The PDK used here is IHP SG13G2 with a modified .lib file: the timing, capacitance and power values were changed, while the .lef, .gds and wire RC files are unchanged. All results below are for the modified .lib, and differ from what the original PDK gives.

--- src/rtl/edge_pkg.sv ---
// Shared types and helpers for the multi-channel edge detector.
package edge_pkg;

   localparam int MODE_W = 2;

   typedef enum logic [MODE_W-1:0] {
      EDGE_OFF  = 2'b00,
      EDGE_RISE = 2'b01,
      EDGE_FALL = 2'b10,
      EDGE_BOTH = 2'b11
   } edge_mode_t;

   // Bit 0 of the mode enables rising edges, bit 1 enables falling edges.
   function automatic logic mode_hit(input edge_mode_t mode, input logic rise, input logic fall);
      return (rise & mode[0]) | (fall & mode[1]);
   endfunction

endpackage

--- src/rtl/multi_edge_detect_if.sv ---
// Channel bus of the multi-channel edge detector: raw inputs and controls in, pulses and flags out.
interface multi_edge_detect_if #(
   parameter int NUM_CH = 4
);

   logic [NUM_CH-1:0]                  sig_in;
   logic [edge_pkg::MODE_W*NUM_CH-1:0] mode;
   logic [NUM_CH-1:0]                  clear;
   logic [NUM_CH-1:0]                  edge_pulse;
   logic [NUM_CH-1:0]                  edge_rise;
   logic [NUM_CH-1:0]                  event_flag;
   logic                               any_event;

   modport master (
      output sig_in, mode, clear,
      input  edge_pulse, edge_rise, event_flag, any_event
   );

   modport slave (
      input  sig_in, mode, clear,
      output edge_pulse, edge_rise, event_flag, any_event
   );

endinterface

--- src/rtl/edge_chan.sv ---
// One edge-detector channel: synchroniser, optional debounce filter, edge detect, sticky flag.
// The debounce filter exists only when EDGE_DEBOUNCE_EN is defined.
module edge_chan
   import edge_pkg::*;
#(
`ifdef EDGE_DEBOUNCE_EN
   parameter int DEBOUNCE_CYCLES = 4,
`endif
   parameter int SYNC_STAGES     = 2
)(
   input  logic       clk,
   input  logic       n_rst,
   input  logic       sig_i,
   input  edge_mode_t mode_i,
   input  logic       clear_i,
   output logic       pulse_o,
   output logic       rise_o,
   output logic       flag_o
);

   logic [SYNC_STAGES-1:0] sync_q;
   logic                   synced;
   logic                   lvl;
   logic                   prev_q;
   logic                   rise, fall;
   logic                   pulse_q, pulse_d;
   logic                   rise_q;
   logic                   flag_q, flag_d;

   // NOTE: sequential state uses non-blocking assignments so every flop samples pre-edge values;
   // the synchroniser chain is reset too, so no level captured before reset can create an edge.
   always_ff @(posedge clk or negedge n_rst) begin
      if (!n_rst) begin
         sync_q <= '0;
      end else begin
         sync_q[0] <= sig_i;
         for (int i = 1; i < SYNC_STAGES; i++) begin
            sync_q[i] <= sync_q[i-1];
         end
      end
   end

   assign synced = sync_q[SYNC_STAGES-1];

`ifdef EDGE_DEBOUNCE_EN
   localparam int               CNT_W    = $clog2(DEBOUNCE_CYCLES + 1);
   localparam logic [CNT_W-1:0] CNT_LAST = CNT_W'(DEBOUNCE_CYCLES - 1);

   logic [CNT_W-1:0] cnt_q, cnt_d;
   logic             lvl_q, lvl_d;

   // The new level is accepted on the DEBOUNCE_CYCLES-th consecutive disagreeing sample.
   always_comb begin
      lvl_d = lvl_q;
      cnt_d = '0;
      if (synced != lvl_q) begin
         if (cnt_q == CNT_LAST) begin
            lvl_d = synced;
         end else begin
            cnt_d = cnt_q + 1'b1;
         end
      end
   end

   always_ff @(posedge clk or negedge n_rst) begin
      if (!n_rst) begin
         lvl_q <= 1'b0;
         cnt_q <= '0;
      end else begin
         lvl_q <= lvl_d;
         cnt_q <= cnt_d;
      end
   end

   assign lvl = lvl_q;
`else
   assign lvl = synced;
`endif

   // prev tracks lvl regardless of mode, so enabling a channel never reports an old change.
   assign rise = lvl & ~prev_q;
   assign fall = ~lvl & prev_q;

   // NOTE: every output of a combinational block gets a default first, so no latch is inferred.
   always_comb begin
      pulse_d = mode_hit(mode_i, rise, fall);
      flag_d  = (flag_q & ~clear_i) | pulse_q;
   end

   always_ff @(posedge clk or negedge n_rst) begin
      if (!n_rst) begin
         prev_q  <= 1'b0;
         pulse_q <= 1'b0;
         rise_q  <= 1'b0;
         flag_q  <= 1'b0;
      end else begin
         prev_q  <= lvl;
         pulse_q <= pulse_d;
         rise_q  <= rise;
         flag_q  <= flag_d;
      end
   end

   assign pulse_o = pulse_q;
   assign rise_o  = rise_q;
   assign flag_o  = flag_q;

endmodule

--- src/rtl/multi_edge_detect.sv ---
// Multi-channel edge detector top: one edge_chan per channel and the any_event reduction.
// Define EDGE_DEBOUNCE_EN to add a DEBOUNCE_CYCLES stability filter in front of each detector.
module multi_edge_detect
   import edge_pkg::*;
#(
   parameter int NUM_CH          = 4,
   parameter int SYNC_STAGES     = 2,
   parameter int DEBOUNCE_CYCLES = 4
)(
   input  logic               clk,
   input  logic               n_rst,
   multi_edge_detect_if.slave bus
);

   logic [NUM_CH-1:0] pulse_w;
   logic [NUM_CH-1:0] rise_w;
   logic [NUM_CH-1:0] flag_w;

   if (NUM_CH < 1 || SYNC_STAGES < 1 || DEBOUNCE_CYCLES < 1) begin : g_bad_params
      $error("multi_edge_detect: NUM_CH, SYNC_STAGES and DEBOUNCE_CYCLES must be >= 1");
   end

   for (genvar i = 0; i < NUM_CH; i++) begin : g_chan
      edge_chan #(
`ifdef EDGE_DEBOUNCE_EN
         .DEBOUNCE_CYCLES (DEBOUNCE_CYCLES),
`endif
         .SYNC_STAGES     (SYNC_STAGES)
      ) u_chan (
         .clk     (clk),
         .n_rst   (n_rst),
         .sig_i   (bus.sig_in[i]),
         .mode_i  (edge_mode_t'(bus.mode[MODE_W*i +: MODE_W])),
         .clear_i (bus.clear[i]),
         .pulse_o (pulse_w[i]),
         .rise_o  (rise_w[i]),
         .flag_o  (flag_w[i])
      );
   end

   assign bus.edge_pulse = pulse_w;
   assign bus.edge_rise  = rise_w;
   assign bus.event_flag = flag_w;
   assign bus.any_event  = |flag_w;

endmodule

--- src/flat_wrapper.sv ---
// flat-port wrapper written by rule: the top's interface ports become plain ports
module multi_edge_detect_flat import edge_pkg::*;
#(
   parameter int NUM_CH          = 4,
   parameter int SYNC_STAGES     = 2,
   parameter int DEBOUNCE_CYCLES = 4
)
  (clk, n_rst, bus_sig_in, bus_mode, bus_clear, bus_edge_pulse, bus_edge_rise, bus_event_flag, bus_any_event);
  multi_edge_detect_if #(.NUM_CH(NUM_CH)) bus_i ();
  input  logic clk;
  input  logic n_rst;
  input wire logic [$bits(bus_i.sig_in)-1:0] bus_sig_in;
  input wire logic [$bits(bus_i.mode)-1:0] bus_mode;
  input wire logic [$bits(bus_i.clear)-1:0] bus_clear;
  output wire logic [$bits(bus_i.edge_pulse)-1:0] bus_edge_pulse;
  output wire logic [$bits(bus_i.edge_rise)-1:0] bus_edge_rise;
  output wire logic [$bits(bus_i.event_flag)-1:0] bus_event_flag;
  output wire logic [$bits(bus_i.any_event)-1:0] bus_any_event;
  assign bus_i.sig_in = bus_sig_in;
  assign bus_i.mode = bus_mode;
  assign bus_i.clear = bus_clear;
  assign bus_edge_pulse = bus_i.edge_pulse;
  assign bus_edge_rise = bus_i.edge_rise;
  assign bus_event_flag = bus_i.event_flag;
  assign bus_any_event = bus_i.any_event;
  multi_edge_detect #(.NUM_CH(NUM_CH), .SYNC_STAGES(SYNC_STAGES), .DEBOUNCE_CYCLES(DEBOUNCE_CYCLES)) u_core (.clk(clk), .n_rst(n_rst), .bus(bus_i));
endmodule
--- config.mk ---
export PLATFORM = ihp-sg13g2
export DESIGN_NAME = multi_edge_detect_flat
export DESIGN_NICKNAME = d
export VERILOG_FILES = /design/src/rtl/edge_pkg.sv /design/src/rtl/multi_edge_detect_if.sv /design/src/rtl/edge_chan.sv /design/src/rtl/multi_edge_detect.sv /design/src/flat_wrapper.sv
export SDC_FILE = /design/constraint.sdc
export NUM_CORES = 1
export LEC_CHECK = 0
export BUFFER_PORTS_ARGS = -buffer_cell sg13g2_buf_2
export CORE_AREA = 25 25 88 91
export DETAILED_ROUTE_END_ITERATION = 16
export DIE_AREA = 0 0 113 116
export LIB_FILES = /design/modified/sg13g2_stdcell_typ_1p20V_25C.lib
export PLACE_DENSITY_LB_ADDON = 0.08
export SYNTH_ARGS = -nofsm -noshare
export SYNTH_HDL_FRONTEND = slang
export SYNTH_SLANG_ARGS = --single-unit
--- constraint.sdc ---
create_clock -name clk -period 0.9 [get_ports clk]
set_clock_uncertainty 0.2 [all_clocks]
set_input_delay 0.225 -clock clk [delete_from_list [all_inputs] [get_ports clk]]
set_output_delay 0.225 -clock clk [all_outputs]
set_load 0.01 [all_outputs]
--- ihp-sg13g2_excerpts/config.mk ---
# Excerpt of ihp-sg13g2/config.mk
# A value set with ?= is a default, which the design's own settings replace.
export DONT_USE_CELLS += \
sg13g2_lgcp_1 \
sg13g2_sighold \
sg13g2_slgcp_1 \
sg13g2_dfrbp_2
export CORE_MARGIN ?= 17.5
export PLACE_DENSITY ?= 0.65
export MIN_ROUTING_LAYER    ?= Metal2
export MAX_ROUTING_LAYER    ?= Metal5
--- ihp-sg13g2_excerpts/tech.lef ---
# Excerpt of ihp-sg13g2/lef/sg13g2_tech.lef
LAYER Metal1
  TYPE ROUTING ;
  DIRECTION HORIZONTAL ;
  PITCH 0.42 ;
  WIDTH 0.16 ;
END Metal1
LAYER Metal2
  TYPE ROUTING ;
  DIRECTION VERTICAL ;
  PITCH 0.48 ;
  WIDTH 0.20 ;
END Metal2
LAYER Metal3
  TYPE ROUTING ;
  DIRECTION HORIZONTAL ;
  PITCH 0.42 ;
  WIDTH 0.20 ;
END Metal3
LAYER Metal4
  TYPE ROUTING ;
  DIRECTION VERTICAL ;
  PITCH 0.48 ;
  WIDTH 0.20 ;
END Metal4
LAYER Metal5
  TYPE ROUTING ;
  DIRECTION HORIZONTAL ;
  PITCH 0.42 ;
  WIDTH 0.20 ;
END Metal5
# Excerpt of ihp-sg13g2/lef/sg13g2_stdcell.lef
SITE CoreSite
  CLASS CORE ;
  SIZE 0.48 BY 3.78 ;
END CoreSite
--- ihp-sg13g2_excerpts/setRC.tcl ---
# Excerpt of ihp-sg13g2/setRC.tcl
# Resistance in kohm and capacitance in pF, per um of wire. Final timing uses extracted values instead.
set_layer_rc -layer Metal2 -resistance 2.53519E-03 -capacitance 1.69121E-04
set_layer_rc -layer Metal3 -resistance 1.54329E-03 -capacitance 1.82832E-04
set_layer_rc -layer Metal4 -resistance 6.31424E-04 -capacitance 1.66454E-04
set_layer_rc -layer Metal5 -resistance 6.84051E-04 -capacitance 8.57431E-05
set_wire_rc -signal -resistance 2.07259E-03 -capacitance 1.73072E-04
set_wire_rc -clock -resistance 2.48603E-03 -capacitance 1.44812E-04
--- ihp-sg13g2_excerpts/modified/cells.lib ---
/* modified .lib (not the original values) */
/* An excerpt, not the whole library; the values are the modified ones that the flow read. Cells:
   for some kinds of gate, the type with the most total area after synthesis of the first run. Some
   cells of the worst setup path after layout of the first run are included. Some of that path's
   arcs have their delay table, with only the index points near the path's slews and loads. Further
   tables are examples, with their first few index points only. Everything else is left out. */
/* /design/modified/sg13g2_stdcell_typ_1p20V_25C.lib (modified) */
library (sg13g2_stdcell_typ_1p20V_25C) {
  delay_model : table_lookup;
  capacitive_load_unit (1,pf);
  leakage_power_unit : "1pW";
  time_unit : "1ns";
  voltage_unit : "1V";
  nom_voltage : 1.2;
  power_lut_template (POWER_7x7ds1) {
    variable_1 : input_transition_time;
    variable_2 : total_output_net_capacitance;
  }
  lu_table_template (TIMING_DELAY_7x7ds1) {
    variable_1 : input_net_transition;
    variable_2 : total_output_net_capacitance;
  }
  power_lut_template (passive_POWER_7x1ds1) {
    variable_1 : input_transition_time;
  }
  cell (sg13g2_a21o_1) {
    area : 12.7008;
    cell_leakage_power : 147.215;
    pin (X) {
      direction : "output";
      function : "((A1*A2)+B1)";
      max_capacitance : 0.3;
      timing () {
        related_pin : "A1";
        timing_sense : positive_unate;
        timing_type : combinational;
        cell_rise (TIMING_DELAY_7x7ds1) {
          index_1 ("0.0186, 0.0966");
          index_2 ("0.001, 0.0234, 0.039");
          values ( \
            "0.077538, 0.145402, 0.187654", \
            "0.111977, 0.179961, 0.222193" \
          );
        }
      }
      internal_power () {
        related_pin : "B1";
        rise_power (POWER_7x7ds1) {
          index_1 ("0.0186, 0.0966");
          index_2 ("0.001, 0.0234, 0.039");
          values ( \
            "0.00491296, 0.00524008, 0.00524121", \
            "0.00463309, 0.00491071, 0.00501612" \
          );
        }
      }
    }
    pin (A1) {
      direction : "input";
      capacitance : 0.00279911;
    }
    pin (A2) {
      direction : "input";
      capacitance : 0.00289156;
    }
    pin (B1) {
      direction : "input";
      capacitance : 0.00271058;
    }
  }
  cell (sg13g2_buf_1) {
    area : 7.2576;
    cell_leakage_power : 134.587;
    pin (X) {
      direction : "output";
      function : "A";
      max_capacitance : 0.3;
      internal_power () {
        related_pin : "A";
        rise_power (POWER_7x7ds1) {
          index_1 ("0.0186, 0.0966");
          index_2 ("0.001, 0.0234");
          values ( \
            "0.00502869, 0.00538949", \
            "0.00478988, 0.00508562" \
          );
        }
      }
    }
    pin (A) {
      direction : "input";
      capacitance : 0.00224076;
    }
  }
  cell (sg13g2_buf_2) {
    area : 9.072;
    pin (X) {
      direction : "output";
      function : "A";
      max_capacitance : 0.6;
      timing () {
        related_pin : "A";
        timing_sense : positive_unate;
        timing_type : combinational;
        cell_fall (TIMING_DELAY_7x7ds1) {
          index_1 ("0.0186, 0.0966");
          index_2 ("0.001, 0.0468");
          values ( \
            "0.066542, 0.133599", \
            "0.106088, 0.174562" \
          );
        }
      }
    }
    pin (A) {
      direction : "input";
      capacitance : 0.00259307;
    }
  }
  cell (sg13g2_dfrbpq_1) {
    area : 48.9888;
    cell_leakage_power : 454.359;
    pin (Q) {
      direction : "output";
      function : "IQ";
      max_capacitance : 0.3;
    }
    pin (CLK) {
      direction : "input";
      capacitance : 0.00254811;
      internal_power () {
        rise_power (passive_POWER_7x1ds1) {
          index_1 ("0.0186, 0.0966, 0.174");
          values ( \
            "0.00839557, 0.00810198, 0.00812204" \
          );
        }
      }
    }
    pin (D) {
      direction : "input";
      capacitance : 0.00130605;
    }
    pin (RESET_B) {
      direction : "input";
      capacitance : 0.00467973;
    }
    ff (IQ,IQN) {
      clear : "RESET_B'";
      clocked_on : "CLK";
      next_state : "D";
    }
  }
  cell (sg13g2_dfrbpq_2) {
    area : 50.8032;
    pin (Q) {
      direction : "output";
      function : "IQ";
      max_capacitance : 0.6;
      timing () {
        related_pin : "CLK";
        timing_sense : non_unate;
        timing_type : rising_edge;
        cell_fall (TIMING_DELAY_7x7ds1) {
          index_1 ("0.0186, 0.0966");
          index_2 ("0.001, 0.0468");
          values ( \
            "0.151784, 0.208544", \
            "0.185979, 0.242673" \
          );
        }
      }
    }
    pin (CLK) {
      direction : "input";
      capacitance : 0.00255674;
    }
    pin (D) {
      direction : "input";
      capacitance : 0.00130942;
    }
    pin (RESET_B) {
      direction : "input";
      capacitance : 0.00472026;
    }
    ff (IQ,IQN) {
      clear : "RESET_B'";
      clocked_on : "CLK";
      next_state : "D";
    }
  }
  cell (sg13g2_inv_1) {
    area : 5.4432;
    cell_leakage_power : 52.2927;
    pin (Y) {
      direction : "output";
      function : "!(A)";
      max_capacitance : 0.3;
      timing () {
        related_pin : "A";
        timing_sense : negative_unate;
        timing_type : combinational;
        cell_rise (TIMING_DELAY_7x7ds1) {
          index_1 ("0.0186, 0.0966");
          index_2 ("0.001, 0.0234, 0.039");
          values ( \
            "0.01748, 0.0721624, 0.108916", \
            "0.0338584, 0.108272, 0.146491" \
          );
        }
      }
    }
    pin (A) {
      direction : "input";
      capacitance : 0.00266673;
    }
  }
  cell (sg13g2_nand3b_1) {
    area : 12.7008;
    cell_leakage_power : 113;
    pin (Y) {
      direction : "output";
      function : "!(!A_N*B*C)";
      max_capacitance : 0.3;
      timing () {
        related_pin : "A_N";
        timing_sense : positive_unate;
        timing_type : combinational;
        cell_rise (TIMING_DELAY_7x7ds1) {
          index_1 ("0.0186, 0.0966");
          index_2 ("0.001, 0.0234");
          values ( \
            "0.0713803, 0.15535", \
            "0.114851, 0.199644" \
          );
        }
      }
    }
    pin (A_N) {
      direction : "input";
      capacitance : 0.00246704;
    }
    pin (B) {
      direction : "input";
      capacitance : 0.00330013;
    }
    pin (C) {
      direction : "input";
      capacitance : 0.00331872;
    }
  }
  cell (sg13g2_nor2b_1) {
    area : 9.072;
    cell_leakage_power : 234.464;
    pin (Y) {
      direction : "output";
      function : "!(A+!B_N)";
      max_capacitance : 0.3;
      timing () {
        related_pin : "A";
        timing_sense : negative_unate;
        timing_type : combinational;
        cell_rise (TIMING_DELAY_7x7ds1) {
          index_1 ("0.0186, 0.0966");
          index_2 ("0.001, 0.0234");
          values ( \
            "0.0367349, 0.174812", \
            "0.0605843, 0.211494" \
          );
        }
      }
    }
    pin (A) {
      direction : "input";
      capacitance : 0.00283578;
    }
    pin (B_N) {
      direction : "input";
      capacitance : 0.00219795;
    }
  }
  cell (sg13g2_o21ai_1) {
    area : 9.072;
    cell_leakage_power : 169.698;
    pin (Y) {
      direction : "output";
      function : "!((A1+A2)*B1)";
      max_capacitance : 0.3;
      timing () {
        related_pin : "A1";
        timing_sense : negative_unate;
        timing_type : combinational;
        cell_rise (TIMING_DELAY_7x7ds1) {
          index_1 ("0.0186, 0.0966");
          index_2 ("0.001, 0.0234, 0.039");
          values ( \
            "0.0842203, 0.28177, 0.41704", \
            "0.120139, 0.3226, 0.458227" \
          );
        }
      }
    }
    pin (A1) {
      direction : "input";
      capacitance : 0.0030344;
    }
    pin (A2) {
      direction : "input";
      capacitance : 0.00300654;
    }
    pin (B1) {
      direction : "input";
      capacitance : 0.00288867;
    }
  }
  cell (sg13g2_or4_1) {
    area : 14.5152;
    cell_leakage_power : 122.868;
    pin (X) {
      direction : "output";
      function : "(A+B+C+D)";
      max_capacitance : 0.3;
      timing () {
        related_pin : "A";
        timing_sense : positive_unate;
        timing_type : combinational;
        cell_fall (TIMING_DELAY_7x7ds1) {
          index_1 ("0.0186, 0.0966, 0.174");
          index_2 ("0.001, 0.0234, 0.039");
          values ( \
            "0.247812, 0.363478, 0.418092", \
            "0.282638, 0.398276, 0.453847", \
            "0.307761, 0.424231, 0.479333" \
          );
        }
      }
    }
    pin (A) {
      direction : "input";
      capacitance : 0.00284664;
    }
    pin (B) {
      direction : "input";
      capacitance : 0.00274687;
    }
    pin (C) {
      direction : "input";
      capacitance : 0.00271083;
    }
    pin (D) {
      direction : "input";
      capacitance : 0.00262052;
    }
  }
}
Results with the modified .lib:
The excerpt's cells in the synthesized netlist of the first run
- cells by type (library cell ; number ; area of all instances (um^2)):
    dfrbpq_1 ; 24 ; 1175.7
    buf_1 ; 12 ; 87.1
    a21o_1 ; 4 ; 50.8
    nand3b_1 ; 4 ; 50.8
    nor2b_1 ; 4 ; 36.3
    o21ai_1 ; 4 ; 36.3
    inv_1 ; 4 ; 21.8
    or4_1 ; 1 ; 14.5
    types not in the excerpt (1) ; 4 ; 29.0
    total ; 61 ; 1502.3

Slew, load and delay along the final worst setup path of the first run
With extracted wires. A load is pins plus wire; the timer also models wire resistance, so a delay can differ from the table's value at that load.
- kind: register to output
- clock arrival at the launching flip-flop: 0.1991 ns
- arcs (library cell ; timing arc ; edge in and out ; input wire delay (ns) ; input transition (ns) ; fanout ; load capacitance (pF) ; arc delay (ns) ; output arrival (ns)):
    dfrbpq_2 ; CLK->Q ; rise->fall ; 0.0000 ; 0.0593 ; 2 ; 0.0110 ; 0.1820 ; 0.3810
    or4_1 ; A->X ; fall->fall ; 0.0002 ; 0.0277 ; 1 ; 0.0062 ; 0.2789 ; 0.6601
    buf_2 ; A->X ; fall->fall ; 0.0001 ; 0.0674 ; 1 ; 0.0133 ; 0.1094 ; 0.7696
- arrival time: 0.7698 ns
- data required time: 0.4750 ns
- setup slack: -0.2948 ns

Results with the modified .lib:
==> impl_results.md, run 1 <==
* Inserted Diodes at 0
* CTS sink cnt at 24
* Worst-path maximum fanout at 2
* Peak VDD IR at 0.00595 V
* Worst-Skew Late Latency at 0.21 ns
* Mapped Cells at 61
* Synth top area share at approximately 78%
* Synth top area cells: dfrbpq_1 (78%), buf_1 (5.8%), a21o_1 (3.4%)
* WL per Instance at 24.2 um
* Die area at 13100 um2
* R2r worst-path depth at 1
* Die width at 113 um
* Leak at around 160 nW
* Max-fanout violation count at 0
* Rows at 17
* CTS Root Cell: buf_2
* Slew headroom at 95.8%
* Tcrit/Tclk final at 133%
* IO Pins at 31
* Worst path required time at 0.47 ns
* Final Max Tran Viols at 0
* Gr busiest metal: Metal2
* P&R area growth vs syn at 39.6%
* First-pass GRT wire length at 3740 um
* Final Hold Vio Count at 0
* Cell Chain, Critical Path: or4_1, buf_2
* Hold Slack at 0.0133 ns
* Worst Max-Slew Pin Slew at 0.106 ns
* Hold crit path type: in2reg
* Initial DRC count at 30
* Yosys cell types at 9
* Metal2 Resource Use GR at 6.82%
* Max Cap Viol at 0
* Gr usage total at 2.86%
* HPWL Detailed at 1950 um
* Reg-to-reg critical path startpoint: u_core.g_chan[3].u_chan.sync_q[0]$_DFF_PN0_
* Vias at 513
* RSZ-0062 raised after global routing: yes
* Die Height at approximately 120 um
* Hold-fix buffers, CTS at 8
* Largest delay share family, worst path: simple AND/OR/NAND/NOR gates
* Via density per instance at 4.75
* Failing checks: negative setup slack
* DRC Markers at 0
* CP Buf/Inv Count at 1
* Synth warn at 1
* Mapped Nets at 79
* Reg-to-reg setup timing slack at 0.03 ns
* CTS buffer count at 5
* Hold EP: u_core.g_chan[2].u_chan.pulse_o$_DFF_PN0_
* Placeable Area at about 4000 um2
* Vias in the first global route at approximately 540
* Final nets at 128
* CTS tree: built
* Share of cells above drive strength 1 at 40.7%
* Crit start category: flop
* DP Area at 1770 um2
* Worst EP arrival at 0.77 ns
* Post-route ant nets at 0
* Setup ws final at -0.295 ns
* GRT overflow at 0
* Clock buffer depth at 2
* Max Clock Freq at 837 MHz
* WS Path Type: reg2out
* Grt Metal3 use at between 4 and 5%
* Cell-internal power at about 1.3 mW
* Combinational power share at 11.3%
* Final setup fails at 5
* RD Place Congestion at 0.506
* Input/output buffers at 30
* Top_reg_cell synth: dfrbpq_1
* Sequential share of power at 71.3%
* Switch Pwr at 270 uW
* Seq/Total Area, Yosys at approximately 78%
* Clock network fraction of total power at 17.4%
* Hold Path Depth at 3
* Final TNS setup at -0.674 ns
* Fillers at 223
* Antenna violations before repair at 0
* First-pass DRT Iterations at 4
* Netlist Area Pre-Place at between 1500 and 2000 um2
* Final core area utilization at 52.3%
* Hold Crit Start: bus_mode[4]
* Wirelength, routed at 2610 um
* CP peak stage delay at 0.28 ns
* Pwr Density at 769 nW/um2
* Critical Path Slowest Stage Cell: or4_1
* Tap cell count at 0
* Commonest cells post-synth: dfrbpq_1 (24), buf_1 (12)
* Pin count of the biggest net entering global routing at 9
* FF+latch count, synth at 24
* Grt Metal4 use at 0%
* Net Sw Frac at approximately 17%
* H-tree lvl count at 2
* Post-layout min period at 1.19 ns
* Synthesized area per cell at 24.6 um2
* Clock Pin Slew Worst Setup and Hold Paths at 0.06 ns
* Most common cell in the netlist: dfrbpq_1
* Status: complete, but fails checks
* FF-to-FF End: u_core.g_chan[3].u_chan.sync_q[1]$_DFF_PN0_
* Largest area contributor in the netlist: dfrbpq_1
* CP endpoint kind: output port
* Post-Layout Inst Area at 2100 um2
* Starting Density at roughly 37%
[what timing repair did]
| action | 4_1_cts | 5_1_grt |
|---|---|---|
| endpoints found under the hold margin | 8 | 1 |
| setup endpoints to repair | 10 | 13 |
| resized for setup | 2 | 9 |
| setup buffers | 6 | 4 |
[final cells by class]
type / count / area (um2) / share of cell area (%)
sequential: 24 / 1180 / 56.3
timing repair buffer: 54 / 631 / 30.1
clock buffer: 5 / 45.4 / 2.16
inverter: 4 / 21.8 / 1.04
multi-input combinational: 21 / 218 / 10.4
[flip-flops by register name, indices dropped and copies added, names as in the netlist]
name,cells
u_core.g_chan.u_chan.rise_o,4
u_core.g_chan.u_chan.flag_o,4
u_core.g_chan.u_chan.sync_q,8
u_core.g_chan.u_chan.pulse_o,4
u_core.g_chan.u_chan.prev_q,4
[metrics by stage]
| step | cells | total power [mW] | setup WS (ns) |
|---|---|---|---|
| after detailed placement | 86 | 1.28 | -0.0397 |
| final | 108 | 1.61 | -0.295 |
| after CTS | 105 | 1.59 | -0.281 |
| after global routing | 108 | 1.68 | -0.340 |
| after global placement | 86 | 1.28 | -0.0344 |
| after floorplan | 61 | 1.20 | 0.0277 |
[worst max-delay path by stage]
stage	cells after the start	end	from	slack, ns
final	2	bus_any_event	u_core.g_chan[0].u_chan.flag_o$_DFF_PN0_	-0.29
after global routing	2	bus_any_event	u_core.g_chan[0].u_chan.flag_o$_DFF_PN0_	-0.34
after CTS	2	bus_any_event	u_core.g_chan[0].u_chan.flag_o$_DFF_PN0_	-0.28
after detailed placement	2	bus_any_event	u_core.g_chan[0].u_chan.flag_o$_DFF_PN0_	-0.04
after global placement	2	bus_any_event	u_core.g_chan[0].u_chan.flag_o$_DFF_PN0_	-0.03
after floorplan	1	bus_any_event	u_core.g_chan[0].u_chan.flag_o$_DFF_PN0_	0.03
[layer usage]
metal   vias up  wire [um]
Metal1      299          -
Metal2      212       1450
Metal3        2       1160
Metal4        0          4
Metal5        -          0
[layout by cell type (no fill, tap or decap), drive strengths merged]
cell type / Yosys / layout
inv: 4 / 4
dlygate4sd3: 0 / 8
nand3b: 4 / 4
nand2: 4 / 4
o21ai: 4 / 4
or4: 1 / 1
nor2b: 4 / 4
dfrbpq: 24 / 24
a21o: 4 / 4
buf: 12 / 51
[power by group through the flow]
stage	combinational [mW]	clock [mW]	sequential (mW)
2_1_floorplan	0.0456	0	1.16
3_3_place_gp	0.120	0	1.16
3_5_place_dp	0.122	0	1.16
4_1_cts	0.152	0.295	1.14
5_1_grt	0.200	0.332	1.15
6_report	0.182	0.281	1.15
[logic make-up after synthesis]
family | after synthesis | synth area share [%]
buf+inv | 16 | 7.25
simple gates | 13 | 8.70
compound gates | 8 | 5.80
flops | 24 | 78.3
Power figures use the tool's default switching activity.
==> run 2, diff against run 1 <==
--- a/config.mk
+++ b/config.mk
@@ -9,6 +9,7 @@
 export CORE_AREA = 25 25 88 91
 export DETAILED_ROUTE_END_ITERATION = 16
 export DIE_AREA = 0 0 113 116
+export HOLD_SLACK_MARGIN = 0.03
 export LIB_FILES = /design/modified/sg13g2_stdcell_typ_1p20V_25C.lib
 export PLACE_DENSITY_LB_ADDON = 0.08
 export SYNTH_ARGS = -nofsm -noshare
Results with the modified .lib:
==> run 2 against run 1 <==
The flow still finishes with violations (negative setup slack). Worst setup slack about the same. Sequential power about the same. Via count up 0.78%. Die area unchanged. Core utilization up 0.41 points. Maximum frequency about the same. Critical path depth unchanged. Count of clock-buffer cells in the layout unchanged. Largest power group unchanged.
==> impl_results.md, run 2 (synthesis results as in run 1) <==
* CTS buffer count at 5 (unchanged)
* Final Hold Vio Count at 0 (unchanged)
* CP endpoint kind: output port
* Fillers at 222 (-0.45%)
* CTS tree: built
* Die Height at 116 um (unchanged)
* Slew headroom at 95.8% (unchanged)
* P&R area growth vs syn at 40.7%
* H-tree lvl count at 2 (unchanged)
* Max-fanout violation count at 0 (unchanged)
* Vias in the first global route at 543 (unchanged)
* Crit start category: flop
* DRC Markers at 0 (unchanged)
* Peak VDD IR at 0.00595 V (unchanged)
* RD Place Congestion at 0.506 (unchanged)
* Max Clock Freq at 837 MHz (about the same)
* Rows at 17 (unchanged)
* Tap cell count at 0 (unchanged)
* GRT overflow at 0 (unchanged)
* Share of cells above drive strength 1 at 40.4% (-0.37 points)
* Post-route ant nets at 0 (unchanged)
* Clock Pin Slew Worst Setup and Hold Paths at 0.06 ns (about the same)
* DP Area at 1770 um2 (unchanged)
* Placeable Area at 4010 um2 (unchanged)
* Wirelength, routed at 2620 um (+0.50%)
* Status: complete, but fails checks
* R2r worst-path depth at 1 (unchanged)
* Final TNS setup at -0.676 ns (-0.00256 ns)
* Failing checks: negative setup slack
* IO Pins at 31 (unchanged)
* Final nets at 129 (+0.78%)
* Pin count of the biggest net entering global routing at 9 (unchanged)
* Leak at 164 nW (-0.61%)
* Max reg flops at 8 (unchanged)
* Gr usage total at 2.86% (unchanged)
* Worst Max-Slew Pin Slew at 0.106 ns (unchanged)
* CTS sink cnt at 24 (unchanged)
* Final setup fails at 6 (+1)
* Antenna violations before repair at 0 (unchanged)
* Clock buffer depth at 2 (unchanged)
* Initial DRC count at 30 (unchanged)
* Hold Path Depth at 3 (unchanged)
* Die width at 113 um (unchanged)
* Inserted Diodes at 0 (unchanged)
* WS Path Type: reg2out
* Most common cell after layout, fill and taps aside: buf_2
* Hold Slack at 0.0133 ns (unchanged)
* Vias at 517 (+0.78%)
* Worst-Skew Late Latency at 0.21 ns (about the same)
* Hold crit path type: in2reg
* Worst-path maximum fanout at 2 (unchanged)
* Worst EP arrival at 0.77 ns (about the same)
* Post-layout min period at 1.19 ns (-0.000415 ns)
* Biggest register: u_core.g_chan.u_chan.sync_q
* HPWL Detailed at 1950 um (unchanged)
* Post-Layout Inst Area at 2110 um2 (+0.78%)
* Via density per instance at 4.74 (-0.14%)
* Final core area utilization at 52.7% (+0.41 points)
* Worst path required time at 0.47 ns (about the same)
* Setup ws final at -0.294 ns (+0.000415 ns)
* First-pass DRT Iterations at 4 (unchanged)
* Commonest non-fill, non-tap cells in the layout: buf_2 (34), dfrbpq_1 (21), buf_1 (10)
* Starting Density at 37.5% (unchanged)
* WL per Instance at 24.1 um (-0.42%)
* RSZ-0062 raised after global routing: yes
* Design Power at 1.62 mW (+0.14%)
* Max Cap Viol at 0 (unchanged)
* Input/output buffers at 30 (unchanged)
* Final Max Tran Viols at 0 (unchanged)
* Pwr Density at 764 nW/um2 (-0.63%)
* First-pass GRT wire length at 3740 um (unchanged)
* Tcrit/Tclk final at 133% (about the same)
* Die area at 13100 um2 (unchanged)
* CTS Root Cell: buf_2
==> run 2: changes by cell type in the layout (fill, tap and decap cells not counted), sizes merged <==
cell | previous run | this run
dlygate4sd3 | 8 | 9
==> run 2: final timing paths <==
| check | from | endpoint | slack, ns |
|---|---|---|---|
| max | u_core.g_chan[0].u_chan.flag_o$_DFF_PN0_ | bus_any_event | -0.29 |
| min | bus_mode[4] | u_core.g_chan[2].u_chan.pulse_o$_DFF_PN0_ | 0.01 |
| max reg2reg | u_core.g_chan[3].u_chan.sync_q[0]$_DFF_PN0_ | u_core.g_chan[3].u_chan.sync_q[1]$_DFF_PN0_ | 0.03 |
| min reg2reg | u_core.g_chan[3].u_chan.sync_q[1]$_DFF_PN0_ | u_core.g_chan[3].u_chan.prev_q$_DFF_PN0_ | 0.02 |
| max in group asynchronous | n_rst | u_core.g_chan[3].u_chan.prev_q$_DFF_PN0_ | 0.28 |
| min in group asynchronous | n_rst | u_core.g_chan[1].u_chan.sync_q[0]$_DFF_PN0_ | 0.05 |
==> run 2: metrics by stage <==
stage / cells / worst slack (ns)
after floorplan: 61 / 0.0277
after global placement: 86 / -0.0344
after detailed placement: 86 / -0.0397
after CTS: 105 / -0.281
after global routing: 109 / -0.340
final: 109 / -0.294
==> run 2: timing repair <==
action | CTS | global route
hold buffers | 8 | 1
endpoints found under the hold margin | 20 | 9
setup endpoints to repair | 10 | 13
resized for setup | 2 | 9
setup buffers | 6 | 4
==> run 2: critical path, cell delays in order (launching register included) <==
cell and delay (ns):
dfrbpq_2 0.18, or4_1 0.28, buf_2 0.11
==> run 2: layout make-up <==
cell class / count / area [um2] / area share [%]
clock buffers: 5 / 45.4 / 2.15
repair buffers: 55 / 648 / 30.6
multi-input cells: 21 / 218 / 10.3
flip-flops and latches: 24 / 1180 / 55.9
inverters: 4 / 21.8 / 1.03
==> run 2: layer usage <==
layer	track usage, %	vias to the layer above	wire (um)
Metal4	0	0	4
Metal1	-	301	-
Metal5	0	-	0
Metal2	6.82	214	1460
Metal3	4.79	2	1160
==> run 2: power by group <==
| group | internal, mW | switching [mW] |
|---|---|---|
| registers | 1.13 | 0.0214 |
| logic | 0.119 | 0.0654 |
| clock network | 0.0973 | 0.183 |
